===== src/rtl/bram_vec_loader_pkg.sv =====
// Shared definitions for the ping-pong vector loader: default geometry,
// FSM encoding and a small index-width helper.
package bram_vec_loader_pkg;

   localparam int WIDTH_DEF    = 8;
   localparam int LENGTH_DEF   = 32;
   localparam int CHANNELS_DEF = 4;

   typedef enum logic [1:0] {
      ST_IDLE  = 2'd0,
      ST_FILL  = 2'd1,
      ST_DRAIN = 2'd2
   } state_t;

   // Index width that stays at least one bit for degenerate sizes.
   function automatic int idx_bits(input int n);
      return (n > 1) ? $clog2(n) : 1;
   endfunction

endpackage


===== src/rtl/bram_vec_loader_if.sv =====
// Control, input-stream and output-vector signals of the loader, bundled.
// The loader sits on the slave side; the run controller/producer/consumer on the master side.
interface bram_vec_loader_if
   import bram_vec_loader_pkg::*;
#(
   parameter int WIDTH    = WIDTH_DEF,
   parameter int LENGTH   = LENGTH_DEF,
   parameter int CHANNELS = CHANNELS_DEF
);
   localparam int CW = $clog2(CHANNELS + 1);

   logic                      start;
   logic [CW-1:0]             ch_count;
   logic                      abort;
   logic                      in_valid;
   logic [WIDTH-1:0]          in_data;
   logic                      in_ready;
   logic                      out_valid;
   logic                      out_ready;
   logic [WIDTH*LENGTH-1:0]   out_data;
   logic [CW-1:0]             out_ch;
   logic                      out_last;
   logic                      busy;
   logic                      done;

   modport master (
      output start, ch_count, abort, in_valid, in_data, out_ready,
      input  in_ready, out_valid, out_data, out_ch, out_last, busy, done
   );

   modport slave (
      input  start, ch_count, abort, in_valid, in_data, out_ready,
      output in_ready, out_valid, out_data, out_ch, out_last, busy, done
   );

endinterface


===== src/rtl/bram_vec_loader_bank.sv =====
// One ping-pong bank: LENGTH element registers plus full flag, channel tag
// and last-of-run marker captured when the final element lands.
module bram_vec_loader_bank
   import bram_vec_loader_pkg::*;
#(
   parameter int WIDTH  = WIDTH_DEF,
   parameter int LENGTH = LENGTH_DEF,
   parameter int CW     = 3,
   localparam int IW    = idx_bits(LENGTH)
) (
   input  logic                    clk,
   input  logic                    rst,
   input  logic                    wr_en,
   input  logic [IW-1:0]           wr_idx,
   input  logic [WIDTH-1:0]        wr_data,
   input  logic                    set_full,
   input  logic [CW-1:0]           tag_in,
   input  logic                    last_in,
   input  logic                    clr,
   input  logic                    flush,
   output logic [WIDTH*LENGTH-1:0] data,
   output logic                    full,
   output logic [CW-1:0]           tag,
   output logic                    last
);

   logic [WIDTH-1:0] mem [LENGTH];

   always_ff @(posedge clk or posedge rst) begin
      if (rst) begin
         for (int k = 0; k < LENGTH; k++) mem[k] <= '0;
         full <= 1'b0;
         tag  <= '0;
         last <= 1'b0;
      end else begin
         if (wr_en) mem[wr_idx] <= wr_data;
         if (flush) begin
            full <= 1'b0;
            tag  <= '0;
            last <= 1'b0;
         end else if (set_full) begin
            full <= 1'b1;
            tag  <= tag_in;
            last <= last_in;
         end else if (clr) begin
            full <= 1'b0;
         end
      end
   end

   always_comb begin
      data = '0;
      for (int k = 0; k < LENGTH; k++) data[k*WIDTH +: WIDTH] = mem[k];
   end

endmodule


===== src/rtl/bram_vec_loader.sv =====
// Packs a WIDTH-bit element stream into LENGTH-element channel vectors through
// two ping-pong banks, presenting vectors oldest-first on a valid/ready port.
//
//   state | meaning
//   ------+-----------------------------------------------------------
//   IDLE  | no run; banks empty, waiting for start with ch_count != 0
//   FILL  | accepting elements until the last channel's last element
//   DRAIN | all data in; waiting for the last vector to be taken
module bram_vec_loader
   import bram_vec_loader_pkg::*;
#(
   parameter int WIDTH    = WIDTH_DEF,
   parameter int LENGTH   = LENGTH_DEF,
   parameter int CHANNELS = CHANNELS_DEF
) (
   input logic              clk,
   input logic              global_rst,
   bram_vec_loader_if.slave bus
);

   localparam int CW = $clog2(CHANNELS + 1);
   localparam int IW = idx_bits(LENGTH);
   localparam int VW = WIDTH * LENGTH;

   state_t        state_q, state_d;
   logic [IW-1:0] elem_q;
   logic [CW-1:0] ch_fill_q, ch_total_q, ch_eff;
   logic          wr_ptr_q, rd_ptr_q;
   logic          in_ready, accept, hs, elem_last, ch_last, run_done, start_ok;
   logic          busy, done;

   logic [VW-1:0] bank_data [2];
   logic          bank_full [2];
   logic [CW-1:0] bank_tag  [2];
   logic          bank_last [2];

   logic          sel_full, sel_last;
   logic [CW-1:0] sel_tag;
   logic [VW-1:0] sel_data;

   assign ch_eff   = (bus.ch_count > CW'(CHANNELS)) ? CW'(CHANNELS) : bus.ch_count;
   assign start_ok = bus.start && (ch_eff != '0);

   assign sel_full = bank_full[rd_ptr_q];
   assign sel_last = bank_last[rd_ptr_q];
   assign sel_tag  = bank_tag[rd_ptr_q];
   assign sel_data = bank_data[rd_ptr_q];

   // abort wins over any same-cycle write or handshake
   assign in_ready  = (state_q == ST_FILL) & ~bank_full[wr_ptr_q];
   assign accept    = bus.in_valid & in_ready & ~bus.abort;
   assign hs        = sel_full & bus.out_ready & ~bus.abort;
   assign elem_last = (elem_q == IW'(LENGTH - 1));
   assign ch_last   = (ch_fill_q == ch_total_q - CW'(1));
   assign run_done  = accept & elem_last & ch_last;

   always_ff @(posedge clk or posedge global_rst) begin
      if (global_rst) state_q <= ST_IDLE;
      else            state_q <= state_d;
   end

   always_comb begin
      state_d = state_q;
      done    = 1'b0;
      busy    = (state_q != ST_IDLE);
      case (state_q)
         ST_IDLE:  if (start_ok) state_d = ST_FILL;
         ST_FILL:  if (run_done) state_d = ST_DRAIN;
         ST_DRAIN: begin
            if (hs && sel_last) begin
               state_d = ST_IDLE;
               done    = 1'b1;
            end
         end
         default:  state_d = ST_IDLE;
      endcase
      if (bus.abort) state_d = ST_IDLE;
   end

   always_ff @(posedge clk or posedge global_rst) begin
      if (global_rst) begin
         elem_q     <= '0;
         ch_fill_q  <= '0;
         ch_total_q <= '0;
         wr_ptr_q   <= 1'b0;
         rd_ptr_q   <= 1'b0;
      end else if (bus.abort) begin
         elem_q     <= '0;
         ch_fill_q  <= '0;
         ch_total_q <= '0;
         wr_ptr_q   <= 1'b0;
         rd_ptr_q   <= 1'b0;
      end else begin
         if (state_q == ST_IDLE && start_ok) begin
            ch_total_q <= ch_eff;
            ch_fill_q  <= '0;
            elem_q     <= '0;
            wr_ptr_q   <= 1'b0;
            rd_ptr_q   <= 1'b0;
         end
         if (accept) begin
            if (elem_last) begin
               elem_q    <= '0;
               wr_ptr_q  <= ~wr_ptr_q;
               ch_fill_q <= ch_fill_q + CW'(1);
            end else begin
               elem_q <= elem_q + IW'(1);
            end
         end
         if (hs) rd_ptr_q <= ~rd_ptr_q;
      end
   end

   for (genvar b = 0; b < 2; b++) begin : g_bank
      logic bank_wr;
      assign bank_wr = accept & (wr_ptr_q == 1'(b));

      bram_vec_loader_bank #(
         .WIDTH  (WIDTH),
         .LENGTH (LENGTH),
         .CW     (CW)
      ) u_bank (
         .clk      (clk),
         .rst      (global_rst),
         .wr_en    (bank_wr),
         .wr_idx   (elem_q),
         .wr_data  (bus.in_data),
         .set_full (bank_wr & elem_last),
         .tag_in   (ch_fill_q),
         .last_in  (ch_last),
         .clr      (hs & (rd_ptr_q == 1'(b))),
         .flush    (bus.abort),
         .data     (bank_data[b]),
         .full     (bank_full[b]),
         .tag      (bank_tag[b]),
         .last     (bank_last[b])
      );
   end

   assign bus.in_ready  = in_ready;
   assign bus.out_valid = sel_full;
   assign bus.out_data  = sel_full ? sel_data : '0;
   assign bus.out_ch    = sel_full ? sel_tag : '0;
   assign bus.out_last  = sel_full & sel_last;
   assign bus.busy      = busy;
   assign bus.done      = done;

endmodule


===== src/flat_wrapper.sv =====
// flat-port wrapper written by rule: the top's interface ports become plain ports
module bram_vec_loader_flat import bram_vec_loader_pkg::*;
#(
   parameter int WIDTH    = WIDTH_DEF,
   parameter int LENGTH   = LENGTH_DEF,
   parameter int CHANNELS = CHANNELS_DEF
)
  (clk, global_rst, bus_start, bus_ch_count, bus_abort, bus_in_valid, bus_in_data, bus_out_ready, bus_in_ready, bus_out_valid, bus_out_data, bus_out_ch, bus_out_last, bus_busy, bus_done);
  bram_vec_loader_if #(.WIDTH(WIDTH), .LENGTH(LENGTH), .CHANNELS(CHANNELS)) bus_i ();
  input logic clk;
  input logic global_rst;
  input wire logic [$bits(bus_i.start)-1:0] bus_start;
  input wire logic [$bits(bus_i.ch_count)-1:0] bus_ch_count;
  input wire logic [$bits(bus_i.abort)-1:0] bus_abort;
  input wire logic [$bits(bus_i.in_valid)-1:0] bus_in_valid;
  input wire logic [$bits(bus_i.in_data)-1:0] bus_in_data;
  input wire logic [$bits(bus_i.out_ready)-1:0] bus_out_ready;
  output wire logic [$bits(bus_i.in_ready)-1:0] bus_in_ready;
  output wire logic [$bits(bus_i.out_valid)-1:0] bus_out_valid;
  output wire logic [$bits(bus_i.out_data)-1:0] bus_out_data;
  output wire logic [$bits(bus_i.out_ch)-1:0] bus_out_ch;
  output wire logic [$bits(bus_i.out_last)-1:0] bus_out_last;
  output wire logic [$bits(bus_i.busy)-1:0] bus_busy;
  output wire logic [$bits(bus_i.done)-1:0] bus_done;
  assign bus_i.start = bus_start;
  assign bus_i.ch_count = bus_ch_count;
  assign bus_i.abort = bus_abort;
  assign bus_i.in_valid = bus_in_valid;
  assign bus_i.in_data = bus_in_data;
  assign bus_i.out_ready = bus_out_ready;
  assign bus_in_ready = bus_i.in_ready;
  assign bus_out_valid = bus_i.out_valid;
  assign bus_out_data = bus_i.out_data;
  assign bus_out_ch = bus_i.out_ch;
  assign bus_out_last = bus_i.out_last;
  assign bus_busy = bus_i.busy;
  assign bus_done = bus_i.done;
  bram_vec_loader #(.WIDTH(WIDTH), .LENGTH(LENGTH), .CHANNELS(CHANNELS)) u_core (.clk(clk), .global_rst(global_rst), .bus(bus_i));
endmodule

===== config.mk =====
export PLATFORM = ihp-sg13g2
export DESIGN_NAME = bram_vec_loader_flat
export DESIGN_NICKNAME = d
export VERILOG_FILES = /design/src/rtl/bram_vec_loader_pkg.sv /design/src/rtl/bram_vec_loader_if.sv /design/src/rtl/bram_vec_loader_bank.sv /design/src/rtl/bram_vec_loader.sv /design/src/flat_wrapper.sv
export SDC_FILE = /design/constraint.sdc
export NUM_CORES = 1
export LEC_CHECK = 0
export BUFFER_PORTS_ARGS = -buffer_cell sg13g2_buf_2
export CORE_ASPECT_RATIO = 0.6
export CORE_MARGIN = 24
export CORE_UTILIZATION = 25
export CTS_CLUSTER_DIAMETER = 120
export DETAILED_ROUTE_END_ITERATION = 10
export GPL_ROUTABILITY_DRIVEN = 0
export PLACE_DENSITY_LB_ADDON = 0.08
export SYNTH_ARGS = -nofsm -noshare
export SYNTH_HDL_FRONTEND = slang
export SYNTH_SLANG_ARGS = --single-unit

===== constraint.sdc =====
create_clock -name clk -period 13.4 [get_ports clk]
set_input_delay 2.68 -clock clk [delete_from_list [all_inputs] [get_ports clk]]
set_output_delay 2.68 -clock clk [all_outputs]
set_load 0.1 [all_outputs]

===== ihp-sg13g2_excerpts/config.mk =====
# Some lines of ihp-sg13g2/config.mk
# A value set with ?= is a default, which the design's own settings replace.
export DONT_USE_CELLS += \
sg13g2_lgcp_1 \
sg13g2_sighold \
sg13g2_slgcp_1 \
sg13g2_dfrbp_2
export IO_PLACER_V ?= Metal2
export IO_PLACER_H ?= Metal3
export CORE_MARGIN ?= 17.5
export PLACE_DENSITY ?= 0.65
export MIN_ROUTING_LAYER    ?= Metal2
export MAX_ROUTING_LAYER    ?= Metal5

===== ihp-sg13g2_excerpts/tech.lef =====
# Some lines of ihp-sg13g2/lef/sg13g2_tech.lef
LAYER Metal2
  TYPE ROUTING ;
  DIRECTION VERTICAL ;
  PITCH 0.48 ;
  WIDTH 0.20 ;
END Metal2
LAYER Metal3
  TYPE ROUTING ;
  DIRECTION HORIZONTAL ;
  PITCH 0.42 ;
  WIDTH 0.20 ;
END Metal3
LAYER Metal4
  TYPE ROUTING ;
  DIRECTION VERTICAL ;
  PITCH 0.48 ;
  WIDTH 0.20 ;
END Metal4
LAYER Metal5
  TYPE ROUTING ;
  DIRECTION HORIZONTAL ;
  PITCH 0.42 ;
  WIDTH 0.20 ;
END Metal5
# Some lines of ihp-sg13g2/lef/sg13g2_stdcell.lef
SITE CoreSite
  CLASS CORE ;
  SIZE 0.48 BY 3.78 ;
END CoreSite

===== ihp-sg13g2_excerpts/setRC.tcl =====
# Some lines of ihp-sg13g2/setRC.tcl
# Resistance in kohm and capacitance in pF, per um of wire. Final timing uses extracted values instead.
set_layer_rc -layer Metal2 -resistance 2.53519E-03 -capacitance 1.69121E-04
set_layer_rc -layer Metal3 -resistance 1.54329E-03 -capacitance 1.82832E-04
set_layer_rc -layer Metal4 -resistance 6.31424E-04 -capacitance 1.66454E-04
set_layer_rc -layer Metal5 -resistance 6.84051E-04 -capacitance 8.57431E-05
set_wire_rc -signal -resistance 2.07259E-03 -capacitance 1.73072E-04
set_wire_rc -clock -resistance 2.48603E-03 -capacitance 1.44812E-04

===== ihp-sg13g2_excerpts/cells.lib =====
/* An excerpt, not the whole library; the values are those that the flow read. Cells: for some kinds
   of gate, the type with the most instances after synthesis of run 1. It also covers part of the
   worst setup path after synthesis of run 1. Some of that path's arcs have their delay table, with
   only the index points near the path's slews and loads. Other cells, attributes and tables are
   omitted. */
/* ihp-sg13g2/lib/sg13g2_stdcell_typ_1p20V_25C.lib */
library (sg13g2_stdcell_typ_1p20V_25C) {
  delay_model : table_lookup;
  capacitive_load_unit (1,pf);
  leakage_power_unit : "1pW";
  time_unit : "1ns";
  voltage_unit : "1V";
  nom_temperature : 25;
  nom_voltage : 1.2;
  operating_conditions (sg13g2_stdcell_typ_1p20V_25C) {
    process : 1;
    temperature : 25;
    voltage : 1.2;
  }
  lu_table_template (TIMING_DELAY_7x7ds1) {
    variable_1 : input_net_transition;
    variable_2 : total_output_net_capacitance;
  }
  cell (sg13g2_a21oi_1) {
    area : 9.072;
    cell_leakage_power : 114.477;
    pin (Y) {
      direction : "output";
      function : "!((A1*A2)+B1)";
    }
    pin (A1) {
      direction : "input";
      capacitance : 0.00301392;
    }
    pin (A2) {
      direction : "input";
      capacitance : 0.00304949;
    }
    pin (B1) {
      direction : "input";
      capacitance : 0.00287829;
    }
  }
  cell (sg13g2_and3_1) {
    area : 12.7008;
    pin (X) {
      direction : "output";
      function : "(A*B*C)";
      timing () {
        related_pin : "A";
        timing_sense : positive_unate;
        timing_type : combinational;
        cell_rise (TIMING_DELAY_7x7ds1) {
          index_1 ("0.0966, 0.174");
          index_2 ("0.001, 0.0234");
          values ( \
            "0.1217, 0.197818", \
            "0.144849, 0.222502" \
          );
        }
      }
    }
    pin (A) {
      direction : "input";
      capacitance : 0.00253572;
    }
    pin (B) {
      direction : "input";
      capacitance : 0.00251441;
    }
    pin (C) {
      direction : "input";
      capacitance : 0.00252248;
    }
  }
  cell (sg13g2_buf_1) {
    area : 7.2576;
    pin (X) {
      direction : "output";
      function : "A";
      timing () {
        related_pin : "A";
        timing_sense : positive_unate;
        timing_type : combinational;
        cell_fall (TIMING_DELAY_7x7ds1) {
          index_1 ("0.0186, 0.0966");
          index_2 ("0.0234, 0.039");
          values ( \
            "0.107891, 0.142774", \
            "0.142136, 0.177085" \
          );
        }
      }
    }
    pin (A) {
      direction : "input";
      capacitance : 0.00226339;
    }
  }
  cell (sg13g2_buf_2) {
    area : 9.072;
    pin (X) {
      direction : "output";
      function : "A";
      timing () {
        related_pin : "A";
        timing_sense : positive_unate;
        timing_type : combinational;
        cell_fall (TIMING_DELAY_7x7ds1) {
          index_1 ("0.0186, 0.0966");
          index_2 ("0.001, 0.0468");
          values ( \
            "0.0610477, 0.122568", \
            "0.0973287, 0.160149" \
          );
        }
      }
    }
    pin (A) {
      direction : "input";
      capacitance : 0.00261926;
    }
  }
  cell (sg13g2_dfrbpq_1) {
    area : 48.9888;
    cell_leakage_power : 510.516;
    pin (Q) {
      direction : "output";
      function : "IQ";
    }
    pin (CLK) {
      direction : "input";
      capacitance : 0.00276968;
    }
    pin (D) {
      direction : "input";
      capacitance : 0.00141962;
    }
    pin (RESET_B) {
      direction : "input";
      capacitance : 0.00508666;
    }
    ff (IQ,IQN) {
      clear : "RESET_B'";
      clocked_on : "CLK";
      next_state : "D";
    }
  }
  cell (sg13g2_inv_1) {
    area : 5.4432;
    pin (Y) {
      direction : "output";
      function : "!(A)";
      timing () {
        related_pin : "A";
        timing_sense : negative_unate;
        timing_type : combinational;
        cell_rise (TIMING_DELAY_7x7ds1) {
          index_1 ("0.0186, 0.0966");
          index_2 ("0.001, 0.0234, 0.039");
          values ( \
            "0.0205647, 0.0848969, 0.128137", \
            "0.0398334, 0.127379, 0.172342" \
          );
        }
      }
    }
    pin (A) {
      direction : "input";
      capacitance : 0.00286745;
    }
  }
  cell (sg13g2_mux2_1) {
    area : 18.144;
    cell_leakage_power : 246.339;
    pin (X) {
      direction : "output";
      function : "(!S*A0)+(S*A1)";
    }
    pin (A0) {
      direction : "input";
      capacitance : 0.00278055;
    }
    pin (A1) {
      direction : "input";
      capacitance : 0.00288461;
    }
    pin (S) {
      direction : "input";
      capacitance : 0.00505031;
    }
  }
  cell (sg13g2_nor2_1) {
    area : 7.2576;
    cell_leakage_power : 82.9235;
    pin (Y) {
      direction : "output";
      function : "!(A+B)";
    }
    pin (A) {
      direction : "input";
      capacitance : 0.00304068;
    }
    pin (B) {
      direction : "input";
      capacitance : 0.00291906;
    }
  }
  cell (sg13g2_nor2b_1) {
    area : 9.072;
    pin (Y) {
      direction : "output";
      function : "!(A+!B_N)";
      timing () {
        related_pin : "B_N";
        timing_sense : positive_unate;
        timing_type : combinational;
        cell_rise (TIMING_DELAY_7x7ds1) {
          index_1 ("0.0186, 0.0966");
          index_2 ("0.039, 0.0648, 0.108, 0.18");
          values ( \
            "0.292994, 0.441362, 0.689935, 1.10338", \
            "0.327056, 0.475574, 0.724119, 1.13847" \
          );
        }
      }
    }
    pin (A) {
      direction : "input";
      capacitance : 0.00292348;
    }
    pin (B_N) {
      direction : "input";
      capacitance : 0.00226593;
    }
  }
}

# Cells and area after synthesis of run 1, for the excerpt's cell types
# synth_cell_usage
cell_type	count	total_area_um2
dfrbpq_1	537	26307.0
mux2_1	513	9307.9
nor2_1	303	2199.1
a21oi_1	284	2576.4
nor2b_1	265	2404.1
buf_1	148	1074.1
buf_2	29	263.1
inv_1	10	54.4
and3_1	4	50.8
other types (24)	197	2616.3
all cells	2290	46853.2

# Worst setup path after synthesis of run 1, arc by arc
# Ideal clock, no wire load.
# synth_launch
path_kind	in2out
input_arrival_ns	2.6800
# synth_path_arcs
cell_type	pins	edges	in_slew_ns	fanout	output_load_pF	cell_delay_ns
buf_2	A to X	fall to fall	0.0000	6	0.0167	0.0733
buf_1	A to X	fall to fall	0.0379	10	0.0277	0.1260
inv_1	A to Y	fall to rise	0.0928	7	0.0212	0.1168
and3_1	A to X	rise to rise	0.1018	2	0.0052	0.1374
nor2b_1	B_N to Y	rise to rise	0.0419	1	0.1000	0.6541
# synth_path_end
t_arrival_ns	3.7877
t_required_ns	10.7200
path_slack_ns	6.9323

==> flow_summary_export.csv, run 1 <==
group,metric,value,unit
logic_synthesis,synth.avg_cell_area,20.5,µm²
cts,cts_resized,0,
worst_hold_path,hp-start,"u_core.g_bank[0].u_bank.tag[2]",
setup_path,rr_worst_depth,6,
floorplanning,die_area,233000,µm²
setup_path,cp_common_cell,"buf_2",
finish,area_growth,13.8,%
floorplanning,coreArea,186000,µm²
logic_synthesis,ys_types,33,
drt,drt_iter0_drc,486,
sta,setup_tns,0,ns
finish,layout-drive-gt1-share,15.1,%
setup_path,crit_path_max_incr_delay,0.27,ns
setup_path,r2r_start,"u_core.state_q[1]",
sta,fanout_violations,1,
floorplanning,io_pins,281,
run_status,failed_checks,"max-fanout violations",
sta,final-max-slew-violation-count,0,
drt,detail-route-antenna-nets,0,
finish,final_common_cell,"dfrbpq_1",
global_route,grt_pass1_vias,19612,
cts,postCtsHoldBufs,0,
global_route,grt_antenna_before_repair,0,
setup_path,critPathLaunchType,"input port",
placement,place_hpwl,90100,µm
setup_path,ff2ff_setup_slack,11.03,ns
logic_synthesis,ys_seq_area_share,56.1,%
setup_path,reg2reg_to,"u_core.g_bank[1].u_bank.data[218]",
sta,max_freq,0.160,GHz
logic_synthesis,yosysWarnings,1,
setup_path,crit_type,"input port to output port",
setup_path,end_kind,"output port",
finish,most-common-layout-cells,"dfrbpq_1 (537), mux2_1 (513), nor2_1 (303), buf_1 (300), a21oi_1 (284)",
global_route,grt_pass1_wl,169000,µm
sta,worstMarginPinSlew,0.771,ns
drt,wl_per_cell,43.3,µm
setup_path,cp_slowest_cell,"buf_2",
cts,clock_path_buffers,3,
cts,h-tree-depth,4,
cts,cts_buffers,85,
logic_synthesis,synthesis.nets,2307,
drt,avgViaCountPerCell,6.25,
setup_path,crit_chain,"buf_2 -> inv_1 -> and3_1 -> nor2b_1 -> buf_2",
logic_synthesis,synthesis.area,46900,µm²
floorplanning,die_h,383,µm
power,power.total,3.87,mW
setup_path,timing.critical_path.buf_inv,3,
global_route,grtUsageTotal,6.50,%
sta,hold_viol,0,
worst_hold_path,hp-class,"flop to flop",
cts,clock_latency,0.36,ns
sta,min_period_over_period,46.6,%
cts,cts_setup_buffers,0,
cts,clock-sinks,537,
sta,skew,0.0197,ns
worst_hold_path,hold-path-endpoint,"u_core.g_bank[0].u_bank.tag[2]",
job,drv_cap,0,
sta,finalSetupViolCount,0,
setup_path,crit_arrival,3.57,ns
finish,nets,2725,
drt,drc,0,
finish,design_area,53300,µm²
floorplanning,rows,88,
logic_synthesis,ys_ff_latch,537,
setup_path,required,10.72,ns
setup_path,cp_top_family,"buffers and inverters",
sta,final.min_clock_period,6.25,ns
setup_path,path_max_fanout,7,
placement,numPortBuffers,280,
global_route,grt.overflow.total,0,
run_status,status,"finished, violations left",
global_route,grt_max_degree,17,
floorplanning,fp.dieW,607,µm
cts,clk_pin_slew_worst_paths,0.03,ns
cts,cts_tree,"done",
power,peakVddDrop,0.840,mV
power,powerDensity,72.7,nW/µm²
placement,place_area,48800,µm²
floorplanning,taps,0,
floorplanning,start_util,25.2,%
power,leakage,8600,nW
drt,vias,17017,
drt,wl,118000,µm
sta,maxSlewHeadroom,69.2,%
sta,grt_setup_unrepaired,"false",
finish,diodes,0,
logic_synthesis,synth_top_flop_cell,"dfrbpq_1",
drt,drt_pass1_iterations,4,
logic_synthesis,syn_inst,2290,
worst_hold_path,whs_path_depth,2,
cts,root_buffer,"buf_16",
[kinds of logic (layout without fill, tap and decap cells)]
group | after synthesis | after routing | synth area share, %
buf+inv | 259 | 690 | 5.94
xor+xnor | 3 | 3 | 0.0929
compound gates | 296 | 296 | 5.76
simple gates | 682 | 682 | 12.2
flops | 537 | 537 | 56.1
mux | 513 | 513 | 19.9
[cell usage after synthesis, types with 6 or more instances]
master	n	share of area [%]
buf_2	29	0.56
mux2_1	513	20
nand2b_1	6	0.12
nand3_1	16	0.31
buf_1	148	2.3
inv_1	10	0.12
o21ai_1	8	0.15
nor2_1	303	4.7
nand2_1	28	0.43
nor2b_1	265	5.1
nand2_2	15	0.35
a21oi_1	284	5.5
dfrbpq_1	537	56
nand3b_1	6	0.16
buf_4	34	1.1
buf_8	38	1.9
nor3_1	7	0.14
nor2_2	15	0.35
[per-stage QoR]
stage / hold slack, ns / utilization (%) / std cells / setup slack [ns]
after floorplan: 0.276 / - / 2290 / 1.50
after global placement: 0.289 / 26.3 / 2621 / 7.09
after detailed placement: 0.293 / 26.3 / 2621 / 7.13
after CTS: 0.299 / 28.7 / 2721 / 7.12
after global routing: 0.320 / 28.7 / 2721 / 7.07
final: 0.298 / 28.7 / 2721 / 7.15
[state kept, by name, indices dropped and copies added, names as in the netlist]
register	cells
u_core.wr_ptr_q	1
u_core.g_bank.u_bank.full	2
u_core.ch_fill_q	3
u_core.g_bank.u_bank.last	2
u_core.g_bank.u_bank.data	512
u_core.g_bank.u_bank.tag	6
u_core.ch_total_q	3
u_core.elem_q	5
u_core.state_q	2
u_core.rd_ptr_q	1
[layer usage]
layer	vias to the layer above	wire length (µm)	track usage [%]
Metal5	-	0	0
Metal4	0	178	0
Metal3	36	59300	12.0
Metal2	8049	58200	14.1
Metal1	8932	-	-
[cell type report]
class                           instances  area (µm²)
Fill cell                           12189      133000
Inverter                               10        54.4
Multi-Input combinational cell       1494       17800
Clock buffer                           98        4450
Sequential cell                       537       26300
Timing Repair Buffer                  580        4720
Clock inverter                          2        10.9
[worst register-to-register path: cells and delay by family (launching register included)]
kind / cells / stage delay (ns)
AND/OR/NAND/NOR: 4 / 1.50
buffers and inverters: 1 / 0.26
multiplexers: 1 / 0.29
flip-flops: 1 / 0.20
[power breakdown]
group	internal (mW)	total, mW	switching (mW)
Combinational	0.0204	0.0805	0.0598
Clock	1.06	1.60	0.534
Sequential	2.19	2.19	0.00381
Total	3.27	3.87	0.598
[worst max-delay path by stage]
stage               start             endpoint  slack (ns)  depth (start not counted)
2_1_floorplan  global_rst  u_core.ch_fill_q[0]        1.50                          1
3_3_place_gp    bus_abort             bus_done        7.09                          5
3_5_place_dp    bus_abort             bus_done        7.13                          5
4_1_cts         bus_abort             bus_done        7.12                          5
5_1_grt         bus_abort             bus_done        7.07                          5
6_report        bus_abort             bus_done        7.15                          5
(Power assumes the default switching activity.)
==> run 2, diff against run 1 <==
==> constraint.sdc (replaced) <==
create_clock -name clk -period 5.9 [get_ports clk]
set_input_delay 1.18 -clock clk [delete_from_list [all_inputs] [get_ports clk]]
set_output_delay 1.18 -clock clk [all_outputs]
set_load 0.1 [all_outputs]
==> flow_summary_export.csv, run 2 (synthesis gave the netlist of run 1 again) <==
group,metric,value,unit
run_status,status,"finished, violations left",
run_status,failed_checks,"max-fanout violations",
drt,avgViaCountPerCell,6.23,
finish,largest_reg_flops,512,
finish,most-common-layout-cells,"dfrbpq_1 (537), mux2_1 (513), nor2_1 (303), buf_1 (303), a21oi_1 (284)",
cts,clock_path_buffers,3,
cts,root_buffer,"buf_16",
cts,clock_latency,0.36,ns
worst_hold_path,hp-class,"flop to flop",
cts,postCtsHoldBufs,0,
placement,place_area,48900,µm²
placement,numPortBuffers,280,
power,powerDensity,165,nW/µm²
setup_path,end_kind,"output port",
floorplanning,io_pins,281,
finish,area_growth,13.8,%
floorplanning,start_util,25.2,%
sta,setup_tns,0,ns
sta,grt_setup_unrepaired,"false",
setup_path,path_max_fanout,8,
sta,finalSetupViolCount,0,
global_route,grtUsageTotal,6.57,%
cts,cts_tree,"done",
sta,skew,0.0144,ns
drt,vias,16982,
placement,dp_cells,2625,
drt,detail-route-antenna-nets,0,
floorplanning,die_area,233000,µm²
global_route,grt_pass1_wl,170000,µm
finish,final-instance-count-excl-fill,2726,
drt,drt_pass1_iterations,4,
setup_path,cp_common_cell,"buf_1",
setup_path,crit_path_max_incr_delay,0.24,ns
finish,diodes,0,
setup_path,timing.critical_path.buf_inv,9,
power,leakage,8610,nW
finish,num-fill-cells,12130,
floorplanning,die_h,383,µm
finish,final_common_cell,"dfrbpq_1",
sta,final-max-slew-violation-count,0,
drt,wl_per_cell,43.6,µm
finish,fin_util,28.7,%
global_route,grt_max_degree,17,
setup_path,crit_type,"flop to output port",
global_route,grt_antenna_before_repair,0,
cts,cts_setup_buffers,0,
power,peakVddDrop,1.67,mV
floorplanning,coreArea,186000,µm²
sta,worstMarginPinSlew,0.881,ns
finish,nets,2729,
cts,clock-sinks,537,
cts,h-tree-depth,4,
drt,wl,119000,µm
floorplanning,fp.dieW,607,µm
sta,maxSlewHeadroom,64.9,%
sta,max_freq,0.276,GHz
setup_path,crit_chain,"buf_1 -> buf_1 -> buf_1 -> buf_1 -> buf_1 -> buf_1 -> buf_1 -> buf_1 -> a21oi_1 -> nor2_1 -> buf_2",
job,drv_cap,0,
drt,drc,0,
setup_path,cp_top_family,"buffers and inverters",
setup_path,cp_slowest_cell,"dfrbpq_1",
finish,layout-drive-gt1-share,15.2,%
setup_path,critPathLaunchType,"flop",
sta,hold_viol,0,
setup_path,crit_arrival,2.44,ns
drt,drt_iter0_drc,537,
cts,cts_buffers,85,
finish,design_area,53300,µm²
floorplanning,taps,0,
placement,place_hpwl,90600,µm
global_route,grt.overflow.total,0,
global_route,grt_pass1_vias,19404,
cts,cts_resized,0,
cts,clk_pin_slew_worst_paths,0.02,ns
sta,fanout_violations,1,
finish,regArea,26300,µm²
sta,min_period_over_period,61.3,%
setup_path,required,4.72,ns
floorplanning,rows,88,
finish,multi_input_area,17800,µm²
sta,final.min_clock_period,3.62,ns
## run 2: cell types whose count changed in the layout (fill, tap and decap cells not counted), sizes merged
cell	delta
buf	+4
inv	+1
## run 2: report_power, final
group / total, mW / switching [mW] / internal, mW
clock network: 3.62 / 1.21 / 2.40
logic: 0.185 / 0.138 / 0.0468
registers: 4.97 / 0.00845 / 4.96
## run 2: worst paths after layout
kind	cells past startpoint	endpoint	from	slack (ns)
worst max-delay path	11	bus_out_data[167]	u_core.rd_ptr_q	2.28
worst min-delay path	2	u_core.g_bank[0].u_bank.tag[0]	u_core.g_bank[0].u_bank.tag[0]	0.30
worst max register to register	6	u_core.g_bank[1].u_bank.data[224]	u_core.state_q[0]	3.45
min in group asynchronous	3	u_core.g_bank[1].u_bank.data[116]	global_rst	1.29
max in group asynchronous	8	u_core.g_bank[1].u_bank.data[185]	global_rst	3.42
worst min register to register	2	u_core.g_bank[0].u_bank.tag[0]	u_core.g_bank[0].u_bank.tag[0]	0.30
## run 2: layer usage
layer | vias to the layer above | part of all wire [%] | routed length [µm] | GRT usage (%)
Metal4 | 0 | 0.42 | 496 | 0
Metal2 | 7986 | 49 | 57800 | 14.1
Metal3 | 48 | 51 | 60400 | 12.3
Metal5 | - | 0 | 0 | 0
Metal1 | 8948 | - | - | -
## run 2: metrics by stage
step / hold WS (ns) / setup WS [ns] / power [mW]
after global routing: 0.319 / 1.87 / 8.99
after floorplan: 0.276 / 2.21 / 5.14
final: 0.303 / 2.28 / 8.78
after detailed placement: 0.296 / 2.38 / 5.21
after CTS: 0.303 / 2.09 / 8.83
after global placement: 0.287 / 2.42 / 5.20
## run 2: area by class of cell
type,instances,share of cell area [%]
flip-flops and latches,537,49.3
multi-input cells,1494,33.3
repair buffers,584,8.90
clock buffers,98,8.30
inverters,10,0.112
clock inverters,3,0.0340
## run 2: worst reg2reg max path: stages, from the launching register on
cell	delay, ns
dfrbpq_1	0.22
nand3b_1	0.31
nor3_2	0.29
buf_1	0.20
nand2_2	0.34
nor2_1	0.68
mux2_1	0.29
==> run 3, diff against run 2 <==
==> constraint.sdc (replaced) <==
create_clock -name clk -period 3.6 [get_ports clk]
set_input_delay 0.72 -clock clk [delete_from_list [all_inputs] [get_ports clk]]
set_output_delay 0.72 -clock clk [all_outputs]
set_load 0.1 [all_outputs]
==> flow_summary_export.csv, run 3 (synthesis gave the netlist of run 1 again) <==
group,metric,value,unit
global_route,grtUsageTotal,6.36,%
sta,fanout_violations,1,
sta,setup_ws,0.608,ns
drt,avgViaCountPerCell,6.21,
setup_path,end_kind,"output port",
sta,final.min_clock_period,2.99,ns
cts,postCtsHoldBufs,0,
global_route,grt_pass1_vias,19315,
sta,finalSetupViolCount,0,
power,peakVddDrop,4.91,mV
drt,drt_iter0_drc,533,
global_route,grt_antenna_before_repair,0,
global_route,grt_max_degree,17,
power,power.total,14.4,mW
finish,layout-drive-gt1-share,15.6,%
drt,vias,17069,
finish,most-common-layout-cells,"dfrbpq_1 (537), mux2_1 (513), buf_16 (321), buf_1 (313), nor2_1 (303)",
power,powerDensity,233,nW/µm²
drt,drc,0,
job,drv_cap,0,
setup_path,crit_chain,"nor2b_1 -> a21oi_1 -> buf_4 -> buf_1 -> buf_1 -> nor2_1 -> buf_2",
placement,dpl_worst_slack,0.718,ns
finish,num-fill-cells,11520,
setup_path,critPathLaunchType,"flop",
drt,wl_per_cell,42.0,µm
finish,final_common_cell,"dfrbpq_1",
cts,root_buffer,"buf_16",
cts,cts_buffers,85,
cts,cts_tree,"done",
sta,maxSlewHeadroom,67.2,%
finish,regArea,26300,µm²
setup_path,required,2.88,ns
cts,clock_path_buffers,3,
cts,cts_resized,0,
worst_hold_path,hp-class,"flop to flop",
finish,diodes,0,
setup_path,cp_common_cell,"buf_1",
drt,wl,116000,µm
finish,area_growth,31.6,%
floorplanning,taps,0,
placement,numPortBuffers,280,
floorplanning,coreArea,186000,µm²
cts,cts_setup_buffers,0,
floorplanning,die_area,233000,µm²
setup_path,crit_path_max_incr_delay,0.63,ns
setup_path,cp_top_family,"buffers and inverters",
cts,clock_latency,0.35,ns
global_route,grt_pass1_wl,166000,µm
setup_path,crit_arrival,2.27,ns
run_status,status,"finished, violations left",
sta,final-max-slew-violation-count,0,
cts,clock-sinks,537,
floorplanning,rows,88,
sta,max_freq,0.334,GHz
sta,worstMarginPinSlew,0.822,ns
finish,multi_input_area,17800,µm²
setup_path,crit_type,"flop to output port",
drt,drt_pass1_iterations,4,
floorplanning,die_h,383,µm
sta,min_period_over_period,83.1,%
floorplanning,fp.dieW,607,µm
finish,design_area,61600,µm²
sta,setup_tns,0,ns
floorplanning,start_util,25.2,%
cts,h-tree-depth,4,
finish,largest_reg_flops,512,
setup_path,timing.critical_path.buf_inv,4,
setup_path,path_max_fanout,8,
placement,place_hpwl,90400,µm
global_route,grt.overflow.total,0,
placement,place_area,57200,µm²
finish,nets,2754,
sta,hold_viol,0,
sta,skew,0.0189,ns
sta,grt_setup_unrepaired,"false",
drt,detail-route-antenna-nets,0,
floorplanning,io_pins,281,
power,leakage,8400,nW
setup_path,cp_slowest_cell,"a21oi_1",
cts,clk_pin_slew_worst_paths,0.03,ns
run_status,failed_checks,"max-fanout violations",
==> run 3: path summary, 6_finish.rpt <==
check	startpoint	endpoint	slack [ns]	depth (start not counted)
min in group asynchronous	global_rst	u_core.g_bank[0].u_bank.data[115]	0.80	3
max in group asynchronous	global_rst	u_core.g_bank[0].u_bank.data[221]	1.86	7
setup / recovery	u_core.rd_ptr_q	bus_out_data[64]	0.61	7
hold reg to reg	u_core.g_bank[0].u_bank.tag[1]	u_core.g_bank[0].u_bank.tag[1]	0.29	2
hold / removal	u_core.g_bank[0].u_bank.tag[1]	u_core.g_bank[0].u_bank.tag[1]	0.29	2
setup reg to reg	u_core.elem_q[3]	u_core.g_bank[1].u_bank.data[155]	1.50	4
==> run 3: layout make-up <==
class,count,area share (%)
Multi-Input combinational cell,1494,28.8
Inverter,10,0.0971
Timing Repair Buffer,609,21.2
Clock buffer,98,7.21
Sequential cell,537,42.7
Clock inverter,1,0.00883
==> run 3: power by group <==
| part | internal (mW) | switching (mW) |
|---|---|---|
| sequential | 8.13 | 0.0124 |
| clock | 3.95 | 1.96 |
| combinational | 0.0782 | 0.221 |
==> run 3: worst reg2reg max path, delay by kind of cell, from the launching register on <==
kind,cells,stage delay [ns]
flops,1,0.19
buf+inv,1,0.14
simple gates,2,1.38
mux,1,0.27
==> run 3: layer usage <==
metal   wire [µm]  vias to the layer above  GRT usage (%)
Metal3      57100                       71           11.6
Metal4        274                        0              0
Metal2      58200                     8018           14.0
Metal1          -                     8980              -
Metal5          0                        -              0
==> run 3: per-stage QoR <==
step / hold slack (ns) / instances / util (%)
2_1_floorplan: 0.276 / 2290 / -
3_3_place_gp: 0.288 / 2650 / 30.8
3_5_place_dp: 0.292 / 2650 / 30.8
4_1_cts: 0.299 / 2749 / 33.2
5_1_grt: 0.309 / 2749 / 33.2
6_report: 0.295 / 2749 / 33.2
